===== config.mk =====
export PLATFORM = asap7
export DESIGN_NAME = lfsr_gen
export DESIGN_NICKNAME = d
export VERILOG_FILES = /design/src/rtl/lfsr_gen.sv
export SDC_FILE = /design/constraint.sdc
export NUM_CORES = 1
export LEC_CHECK = 0
export BUFFER_PORTS_ARGS = -buffer_cell BUFx4_ASAP7_75t_R
export CAP_MARGIN = 25
export CORE_MARGIN = 1
export CORE_UTILIZATION = 30
export CORNER = WC
export CTS_CLUSTER_DIAMETER = 8
export DETAILED_ROUTE_END_ITERATION = 8
export PLACE_DENSITY = 0.47
export SLEW_MARGIN = 10
export SYNTH_ARGS = -nofsm -noshare
export SYNTH_HDL_FRONTEND = slang
export SYNTH_SLANG_ARGS = --single-unit

===== constraint.sdc =====
# times in ps, capacitances in fF
create_clock -name clk -period 720 [get_ports clk]
set_clock_uncertainty 10 [all_clocks]
set_input_delay 144 -clock clk [delete_from_list [all_inputs] [get_ports clk]]
set_output_delay 144 -clock clk [all_outputs]
set_load 5 [all_outputs]

===== src/rtl/lfsr_gen.sv =====
// lfsr_gen: parametrised Fibonacci/Galois LFSR with multi-step advance,
// seed load, zero-lockup recovery and period tracking.
module lfsr_gen #(
  parameter int               NBITS = 16,
  parameter logic [NBITS-1:0] TAPS  = 16'hB400,
  parameter int               MODE  = 0,
  parameter logic [NBITS-1:0] SEED  = 16'hACE1,
  parameter int               STEPS = 1
) (
  input  logic             clk,
  input  logic             rst,
  input  logic             en,
  input  logic             load,
  input  logic [NBITS-1:0] load_data,
  output logic [NBITS-1:0] q,
  output logic             bit_out,
  output logic             lockup,
  output logic             wrap,
  output logic [NBITS-1:0] period
);

  if (NBITS < 3 || NBITS > 32) begin : g_bad_nbits
    $error("lfsr_gen: NBITS must be 3..32");
  end
  if (STEPS < 1 || STEPS > NBITS) begin : g_bad_steps
    $error("lfsr_gen: STEPS must be 1..NBITS");
  end
  if (SEED == '0) begin : g_bad_seed
    $error("lfsr_gen: SEED must be nonzero");
  end

  logic [1:0]       rsync;
  logic             rst_n;
  logic [NBITS-1:0] state;
  logic [NBITS-1:0] ref_st;
  logic [NBITS-1:0] cnt;
  logic [NBITS-1:0] adv;
  logic             adv_out;

  // reset asserts at once, releases two edges later in the clk domain
  always_ff @(posedge clk or negedge rst) begin
    if (!rst) rsync <= '0;
    else      rsync <= {rsync[0], 1'b1};
  end

  assign rst_n = rsync[1];

  // STEPS single-step shifts unrolled into one combinational advance
  always_comb begin
    logic [NBITS-1:0] s;
    logic             o;
    s = state;
    o = 1'b0;
    for (int i = 0; i < STEPS; i++) begin
      o = s[NBITS-1];
      if (MODE == 0)
        s = {s[NBITS-2:0], ^(s & TAPS)};
      else
        s = {s[NBITS-2:0], 1'b0} ^ (o ? TAPS : '0);
    end
    adv     = s;
    adv_out = o;
  end

  // state, reference, period counter and status pulses
  always_ff @(posedge clk or negedge rst_n) begin
    if (!rst_n) begin
      state   <= SEED;
      ref_st  <= SEED;
      cnt     <= '0;
      period  <= '0;
      bit_out <= 1'b0;
      lockup  <= 1'b0;
      wrap    <= 1'b0;
    end else begin
      lockup <= 1'b0;
      wrap   <= 1'b0;
      if (load) begin
        cnt <= '0;
        if (load_data != '0) begin
          state  <= load_data;
          ref_st <= load_data;
        end else begin
          state  <= SEED;
          ref_st <= SEED;
          lockup <= 1'b1;
        end
      end else if (en) begin
        state   <= adv;
        bit_out <= adv_out;
        if (adv == ref_st) begin
          wrap   <= 1'b1;
          period <= cnt + 1'b1;
          cnt    <= '0;
        end else begin
          cnt <= cnt + 1'b1;
        end
      end
    end
  end

  assign q = state;

endmodule


==> impl_metrics.csv, run 1 <==
group,metric,value,unit
logic_synthesis,ys_ff_latch,69,
setup_path,crit_path_max_fanout,13,
route,wl_per_cell,1.96,um
global_routing,grt_pass1_vias,3450,
sta,hold_viol,0,
floorplan,die_w,15.3,um
power_and_ir_drop,vdd_ir_drop_max,1.07,mV
route,dr.pass1.iters,2,
logic_synthesis,synthFlopType,"DFFASRHQNx1",
sta,period_share,80.6,%
clocking,insertion_delay,91,ps
setup_path,worstSetupPathType,"flip-flop to flip-flop",
clocking,cts.clk_slew.worst_paths,33,ps
power_and_ir_drop,p_total,0.192,mW
sta,fin_tns_setup,0,ps
logic_synthesis,synth.top_cells.by_count,"69 x DFFASRHQNx1, 69 x INVx1, 51 x AO21x1",
power_and_ir_drop,p_sw_share,31.5,%
clocking,cts.sinks,69,
clocking,postCtsSetupBuffers,0,
route,ant_nets,0,
layout,antenna_cells,0,
clocking,cts_resized,0,
power_and_ir_drop,p_int,0.131,mW
route,viasPerCell,6.22,
setup_path,worstReg2RegStart,"q[10]",
global_routing,overflow,0,
logic_synthesis,netlist_area,53.3,um2
logic_synthesis,synthTopCellsByArea,"DFFASRHQNx1 49%, AO21x1 8.4%, INVx1 5.7%",
sta,drv_slew,0,
logic_synthesis,yosysWarnings,1,
logic_synthesis,ys_async_sr_fraction,100,%
floorplan,io_pins,55,
power_and_ir_drop,leakage,623,nW
setup_path,startpoint,"q[10]",
status,status,"finished, final reports clean",
flow_run,drv_cap,0,
route,vias,3668,
clocking,numCtsBuffers,9,
placed_design,gp_congestion,0.532,
sta,rsz0062_at_grt,"no",
power_and_ir_drop,pwr-share-comb,23.8,%
sta,fmax,1720,MHz
logic_synthesis,avgSynthCellArea,0.144,um2
setup_path,end_kind,"flip-flop",
route,drc,0,
route,wl,1150,um
logic_synthesis,netlist-cell-type-count,29,
sta,fin_crit,580,ps
sta,max_slew.worst_pin.slew,240,ps
power_and_ir_drop,clkPwrFrac,36.9,%
placed_design,port-buffer-count,54,
logic_synthesis,synth_top_area_share,49.1,%
floorplan,dieArea,235,um2
sta,relSlewSlack,25.0,%
clocking,root_buffer,"BUFx4",
floorplan,initial_core_util,30.3,%
setup_path,reg2reg_to,"period[6]",
global_routing,grtUsageTotal,6.34,%
setup_path,required,775,ps
placed_design,dp.final_hpwl,797,um
logic_synthesis,synthCells,370,
floorplan,rows,49,
clocking,cts_max_path_buffers,2,
layout,nets,508,
worst_hold_path,min_path_type,"input pin to async pin",
logic_synthesis,yosysTopAreaCell,"DFFASRHQNx1",
layout,layout-drive-gt1-share,30.5,%
clocking,cts_tree,"built",
sta,setup_viol,0,
power_and_ir_drop,p_per_area,2940,nW/um2
layout,areaGrowthSynthToFinish,22.8,%
logic_synthesis,seq_area_frac_synth,49.1,%
route,drt_iter0_markers,90,
setup_path,r2r_slack,140,ps
floorplan,fp.dieH,15.3,um
power_and_ir_drop,switchingPower,0.0606,mW
setup_path,critPathLaunchType,"flip-flop",
global_routing,grt_pass1_wl,1830,um
clocking,cts_max_level,3,
global_routing,grt_max_degree,44,
clocking,hold_buffers,0,
setup_path,cp.arrival,635,ps
floorplan,coreArea,176,um2
setup_path,rr_worst_depth,6,
power_and_ir_drop,power_frac_seq,39.2,%
-- cell families (layout without fill, tap and decap cells) --
| group | after synthesis | count (layout) | synth area share [%] |
|---|---|---|---|
| other | 1 | 70 | 0.0821 |
| XOR/XNOR | 26 | 26 | 7.88 |
| AO/OA/AOI/OAI | 103 | 103 | 20.4 |
| AND/OR/NAND/NOR | 80 | 80 | 13.8 |
| buffers and inverters | 91 | 144 | 8.83 |
| flip-flops | 69 | 69 | 49.1 |
-- power groups by stage --
stage	sequential (mW)	clock (mW)	combinational, mW
floorplan	0.0759	0	0.0346
global placement	0.0772	0	0.0460
detailed placement	0.0772	0	0.0460
CTS	0.0755	0.0725	0.0461
global route	0.0759	0.0753	0.0484
finish	0.0754	0.0710	0.0458
-- worst max path at each step --
| stage | end | slack, ps |
|---|---|---|
| floorplan | q[0] | 170 |
| global placement | q[7] | 103 |
| detailed placement | q[7] | 99 |
| CTS | period[6] | 135 |
| global route | period[4] | 122 |
| finish | period[6] | 140 |
-- flip-flops by register name (all words and copies together), names as in the netlist --
name and flops:
q 16, lockup 1, period 16, ref_st 16
cnt 16, bit_out 1, wrap 1, rsync 2
-- cell usage in the layout, fill, tap and decap left out, types with 7 or more instances in the layout --
cell / n
XNOR2x2: 7
BUFx4: 63
TIEHIx1: 70
DFFASRHQNx1: 69
OR4x1: 9
OA21x2: 11
AO21x1: 51
NAND2x1: 22
OA22x2: 7
AOI22x1: 7
NOR2x1: 16
OA211x2: 17
INVx1: 68
XOR2x2: 17
-- per-layer routing --
| metal | up-vias | global-route usage [%] | routed length (um) |
|---|---|---|---|
| M7 | - | 0 | 0 |
| M6 | 0 | 0 | 0 |
| M5 | 0 | 1.35 | 24 |
| M4 | 28 | 2.96 | 87 |
| M3 | 144 | 12.7 | 577 |
| M2 | 2115 | 14.0 | 465 |
| M1 | 1381 | - | - |
-- layout make-up --
| class | count | area (um2) |
|---|---|---|
| well taps | 98 | 2.86 |
| inverters | 69 | 3.05 |
| repair buffers | 60 | 5.95 |
| flip-flops and latches | 69 | 26.2 |
| fillers | 898 | 110 |
| clock inverters | 1 | 0.102 |
| clock buffers | 14 | 1.88 |
| tie cells | 70 | 3.06 |
| multi-input cells | 209 | 22.4 |
-- per-stage QoR --
stage / hold WS, ps / util, % / worst slack (ps) / cell area [um2] / cells
2_1_floorplan: 57.2 / - / 170 / 56.3 / 439
3_3_place_gp: 58.9 / 36.1 / 103 / 63.5 / 575
3_5_place_dp: 60.7 / 36.1 / 99.4 / 63.5 / 575
4_1_cts: 28.6 / 37.2 / 135 / 65.4 / 590
5_1_grt: 22.7 / 37.2 / 122 / 65.4 / 590
6_report: 32.4 / 37.2 / 140 / 65.4 / 590
-- worst max-delay path, cell delays in order, from the launching register on --
cell and delay [ps]:
DFFASRHQNx1 133, XOR2x2 60, OR4x1 55, OR4x1 70, OR5x1 81, INVx1 79, OA21x2 61
No activity file was read; power rests on OpenSTA's default activity.
==> inputs of run 2 (changes only) <==
Settings changed: ABC_AREA set to 1.
Clock period 720 ps to 570 ps, I/O delays scaled along.
==> impl_metrics.csv, run 2 <==
group,metric,value,unit
placed_design,port-buffer-count,54,
logic_synthesis,yosysWarnings,1,
layout,regArea,26.2,um2
global_routing,grt_pass1_vias,3680,
sta,setup_viol,0,
sta,fin_tns_setup,0,ps
layout,utilization,37.5,%
power_and_ir_drop,p_int,0.161,mW
layout,final_cell_mix,"75 x INVx1, 70 x TIEHIx1, 69 x DFFASRHQNx1",
global_routing,grt_max_degree,38,
sta,rsz0062_at_grt,"no",
worst_hold_path,min_path_type,"input pin to async pin",
floorplan,fp.dieH,16.1,um
power_and_ir_drop,power_frac_seq,38.1,%
power_and_ir_drop,switchingPower,0.0857,mW
layout,antenna_cells,0,
clocking,cts_max_path_buffers,2,
setup_path,required,620,ps
power_and_ir_drop,leakage,731,nW
route,dr.pass1.iters,3,
power_and_ir_drop,vdd_ir_drop_max,1.16,mV
clocking,numCtsBuffers,9,
route,wl,1130,um
clocking,cts.clk_slew.worst_paths,32,ps
sta,drv_slew,0,
global_routing,grt_pass1_wl,1850,um
floorplan,initial_core_util,30.9,%
route,viasPerCell,5.77,
floorplan,die_w,16.1,um
sta,hold_viol,0,
sta,max_slew.worst_pin.slew,206,ps
logic_synthesis,synth-compound-area-share,16.9,%
layout,areaGrowthSynthToFinish,21.4,%
logic_synthesis,yosys.area_share.adder,0,%
route,vias,3750,
power_and_ir_drop,p_total,0.248,mW
placed_design,dp.final_hpwl,851,um
power_and_ir_drop,pwr-share-comb,28.6,%
logic_synthesis,synthFlopType,"DFFASRHQNx1",
logic_synthesis,netlist-cell-type-count,28,
route,wl_per_cell,1.74,um
layout,multi_input_area,28.6,um2
setup_path,critPathLaunchType,"flip-flop",
power_and_ir_drop,p_sw_share,34.6,%
floorplan,dieArea,259,um2
power_and_ir_drop,clkPwrFrac,33.4,%
status,status,"finished, final reports clean",
setup_path,end_kind,"flip-flop",
layout,nets,564,
sta,fin_crit,492,ps
layout,layout-drive-gt1-share,27.7,%
sta,fmax,2030,MHz
setup_path,cp.arrival,542,ps
global_routing,grtUsageTotal,5.62,%
route,drt_iter0_markers,85,
logic_synthesis,ys_async_sr_fraction,100,%
logic_synthesis,synthTopCellsByArea,"DFFASRHQNx1 44%, OAI21x1 9.0%, NAND2x1 7.6%",
logic_synthesis,synthSimpleGateAreaFrac,21.6,%
setup_path,crit_chain,"XOR2x1, XOR2x1, XNOR2x2, INVx2, NAND2x2, BUFx3, OAI21x1, NAND2x2",
sta,relSlewSlack,35.7,%
flow_run,drv_cap,0,
sta,period_share,86.2,%
clocking,cts.sinks,69,
logic_synthesis,ys_ff_latch,69,
setup_path,worstSetupPathType,"flip-flop to flip-flop",
setup_path,crit_family,"XOR/XNOR gates",
route,drc,0,
clocking,root_buffer,"BUFx4",
clocking,insertion_delay,91,ps
layout,fillers,988,
logic_synthesis,netlist_area,59.7,um2
logic_synthesis,yosysTopAreaCell,"DFFASRHQNx1",
placed_design,gp_congestion,0.526,
logic_synthesis,synth.top_cells.by_count,"77 x INVx1, 69 x DFFASRHQNx1, 52 x NAND2x1",
floorplan,coreArea,193,um2
floorplan,rows,51,
clocking,cts_tree,"built",
layout,final_common_cell,"INVx1",
setup_path,crit_path_max_fanout,16,
power_and_ir_drop,p_per_area,3420,nW/um2
floorplan,io_pins,55,
setup_path,cp_slowest_stage_delay,120,ps
logic_synthesis,synthCells,417,
clocking,cts_resized,0,
clocking,cts_max_level,3,
logic_synthesis,seq_area_frac_synth,43.8,%
setup_path,critical-path-slowest-cell,"DFFASRHQNx1",
logic_synthesis,synth-xor-area-share,9.48,%
logic_synthesis,synth_comb_area_leader,"simple AND/OR/NAND/NOR gates",
route,ant_nets,0,
setup_path,path_buf_inv,2,
logic_synthesis,synth_top_area_share,43.8,%
logic_synthesis,avgSynthCellArea,0.143,um2
global_routing,overflow,0,
logic_synthesis,synth_most_common_cell,"INVx1",
-- run 2: cell families (layout without fill, tap and decap cells) --
logic type | count (synthesis) | in the layout
AND/OR/NAND/NOR | 133 | 133
buffers and inverters | 94 | 156
AO/OA/AOI/OAI | 85 | 85
flip-flops | 69 | 69
XOR/XNOR | 35 | 35
other | 1 | 70
-- run 2: metrics by stage --
stage	area, um2	instances	setup WS (ps)	hold slack [ps]
floorplan	62.7	486	20.0	57.2
global placement	70.6	634	80.9	58.3
detailed placement	70.6	634	77.4	58.7
CTS	72.4	650	76.5	20.8
global route	72.4	650	58.7	16.7
finish	72.4	650	78.5	25.4
-- run 2: final timing paths --
kind	from	to	slack (ps)	cells after the start
min	rst	rsync[1]	25	2
max	q[10]	period[12]	78	8
min in group clk	load_data[3]	q[3]	56	2
min reg2reg	rsync[0]	rsync[1]	58	1
max reg2reg	q[10]	period[12]	78	8
max in group asynchronous	rsync[1]	period[14]	260	2
-- run 2: power groups by stage --
stage / Sequential, mW / Combinational [mW] / Clock, mW
detailed placement: 0.0965 / 0.0713 / 0
floorplan: 0.0940 / 0.0593 / 0
CTS: 0.0944 / 0.0716 / 0.0846
finish: 0.0943 / 0.0707 / 0.0826
global route: 0.0949 / 0.0745 / 0.0883
global placement: 0.0963 / 0.0713 / 0
-- run 2: cell type report --
cell class / instances / area share [%]
clock buffers: 15 / 2.48
inverters: 79 / 4.87
multi-input cells: 253 / 39.6
flip-flops and latches: 69 / 36.1
well taps: 102 / 4.11
tie cells: 70 / 4.23
repair buffers: 62 / 8.64
-- run 2: metal layers --
layer  up-vias  GRT usage, %  wire [um]
M2        2136          12.7        491
M6           0             0          0
M3         122          11.1        549
M7           -             0          0
M5           0          1.94         32
M4          30          1.84         57
M1        1462             -          -
-- run 2: worst reg2reg max path, delay by kind of cell, from the launching register on --
family                 cells  stage delay, ps
XOR/XNOR                   3             158
flip-flops                 1             120
buffers and inverters      2              84
AND/OR/NAND/NOR            2              52
AO/OA/AOI/OAI              1              39
-- run 2: repair_timing --
action                                  4_1_cts  5_1_grt
hold endpoints to repair                      2        0
endpoints found under the setup margin        0        0
setup buffers                                 0        0
hold buffers                                  1        0
==> inputs of run 3 (changes only) <==
Settings changed: CORE_UTILIZATION 30 to 34, GPL_TIMING_DRIVEN set to 0, PLACE_DENSITY 0.47 to 0.51.
==> impl_metrics.csv, run 3 (same netlist as run 2, synthesis figures left out) <==
group,metric,value,unit
status,status,"finished, final reports clean",
sta,relSlewSlack,48.7,%
power_and_ir_drop,p_per_area,3370,nW/um2
global_routing,grtUsageTotal,6.52,%
clocking,postCtsSetupBuffers,0,
placed_design,post_dp_cell_area,71.6,um2
layout,final_cell_area,73.4,um2
setup_path,end_kind,"flip-flop",
layout,antenna_cells,0,
sta,fin_ws,72.1,ps
placed_design,gp_congestion,0.527,
route,dr.pass1.iters,3,
route,wl_per_cell,1.75,um
placed_design,pre_cts_slack,31.4,ps
sta,setup_viol,0,
clocking,cts_tree,"built",
floorplan,io_pins,55,
clocking,cts.sinks,69,
placed_design,port-buffer-count,53,
floorplan,initial_core_util,34.9,%
sta,drv_slew,0,
setup_path,worstSetupPathType,"flip-flop to flip-flop",
route,drt_iter0_markers,88,
sta,max_slew.worst_pin.slew,164,ps
sta,hold_viol,0,
route,vias,3715,
worst_hold_path,min_path_type,"input pin to async pin",
sta,fin_crit,498,ps
clocking,cts_max_path_buffers,2,
setup_path,crit_family,"XOR/XNOR gates",
setup_path,crit_chain,"XOR2x1, XOR2x1, XNOR2x2, INVx2, NAND2x2, BUFx6f, OAI21x1, NAND2x2",
clocking,insertion_delay,91,ps
layout,final_cell_mix,"76 x INVx1, 70 x TIEHIx1, 69 x DFFASRHQNx1",
sta,period_share,87.3,%
setup_path,path_buf_inv,2,
route,wl,1140,um
route,ant_nets,0,
setup_path,critPathLaunchType,"flip-flop",
sta,fmax,2010,MHz
route,wl_m2,469,um
layout,nets,573,
placed_design,dp.final_hpwl,878,um
floorplan,die_w,15.2,um
layout,final_common_cell,"INVx1",
global_routing,overflow,0,
route,viasPerCell,5.69,
setup_path,cp_slowest_stage_delay,124,ps
floorplan,dieArea,232,um2
sta,rsz0062_at_grt,"no",
setup_path,crit_path_max_fanout,10,
clocking,root_buffer,"BUFx4",
power_and_ir_drop,leakage,757,nW
clocking,numCtsBuffers,9,
clocking,cts.clk_slew.worst_paths,33,ps
layout,layout-drive-gt1-share,28.7,%
floorplan,fp.dieH,15.2,um
power_and_ir_drop,vdd_ir_drop_max,0.970,mV
global_routing,grt_max_degree,33,
setup_path,cp.arrival,550,ps
global_routing,grt_pass1_wl,1870,um
clocking,cts_max_level,3,
layout,areaGrowthSynthToFinish,23.0,%
global_routing,grt_pass1_vias,3686,
setup_path,critical-path-slowest-cell,"DFFASRHQNx1",
route,drc,0,
route,wl_m3,574,um
floorplan,coreArea,171,um2
route,wl_m4,70,um
setup_path,required,622,ps
floorplan,rows,48,
flow_run,drv_cap,0,
[run 3: cell types whose count changed in the layout (fill, tap and decap cells not counted), moves of 2 or more]
cell,previous run,this run
BUFx2,5,15
BUFx6f,1,3
BUFx3,3,1
BUFx8,3,1
BUFx16f,0,2
[run 3: worst register-to-register path: stages, from the launching register on]
cell and delay, ps:
DFFASRHQNx1 124, XOR2x1 55, XOR2x1 48, XNOR2x2 60
INVx2 18, NAND2x2 53, BUFx6f 54, OAI21x1 24
NAND2x2 23
[run 3: worst paths after layout]
kind | slack [ps] | startpoint | cells after the start | to
min in group clk | 57 | load_data[5] | 3 | ref_st[5]
max reg2reg | 72 | q[10] | 8 | period[12]
max in group asynchronous | 360 | rsync[1] | 2 | q[5]
min | 23 | rst | 2 | rsync[0]
max | 72 | q[10] | 8 | period[12]
min reg2reg | 60 | rsync[0] | 1 | rsync[1]
[run 3: stage by stage]
stage	cells	total power [mW]	hold WS [ps]	setup TNS [ps]	utilization, %
after floorplan	486	0.153	57.2	0	-
after global routing	653	0.258	14.0	0	43.0
after detailed placement	637	0.170	60.8	0	41.9
final	653	0.247	23.5	0	43.0
after global placement	635	0.169	59.2	-1889	41.5
after CTS	653	0.250	19.9	0	43.0
[run 3: area by class of cell]
cell class                 count  area, um2
sequential                    69       26.2
fill                         891       97.4
inverter                      79       3.53
tap                           96       2.80
tie                           70       3.06
multi-input combinational    253       28.6
buffer                        15       1.33
clock buffer                  15       1.72
timing repair buffer          56       6.12
[run 3: where the power goes]
part | leakage, nW | switching, mW | internal [mW]
Sequential | 145 | 0.00671 | 0.0857
Clock | 29.5 | 0.0375 | 0.0422
Combinational | 583 | 0.0413 | 0.0331
[run 3: what timing repair did]
item,in CTS,in global routing
hold buffers,1,0
resized for setup,0,0
endpoints found under the hold margin,2,0
[run 3: metal layers]
layer / global-route usage [%] / part of all wire [%] / up-vias
M1: - / - / 1480
M2: 14.8 / 41 / 2087
M3: 12.9 / 50 / 118
M4: 2.06 / 6.1 / 30
M5: 2.14 / 2.5 / 0
M6: 0 / 0 / 0
M7: 0 / 0 / -
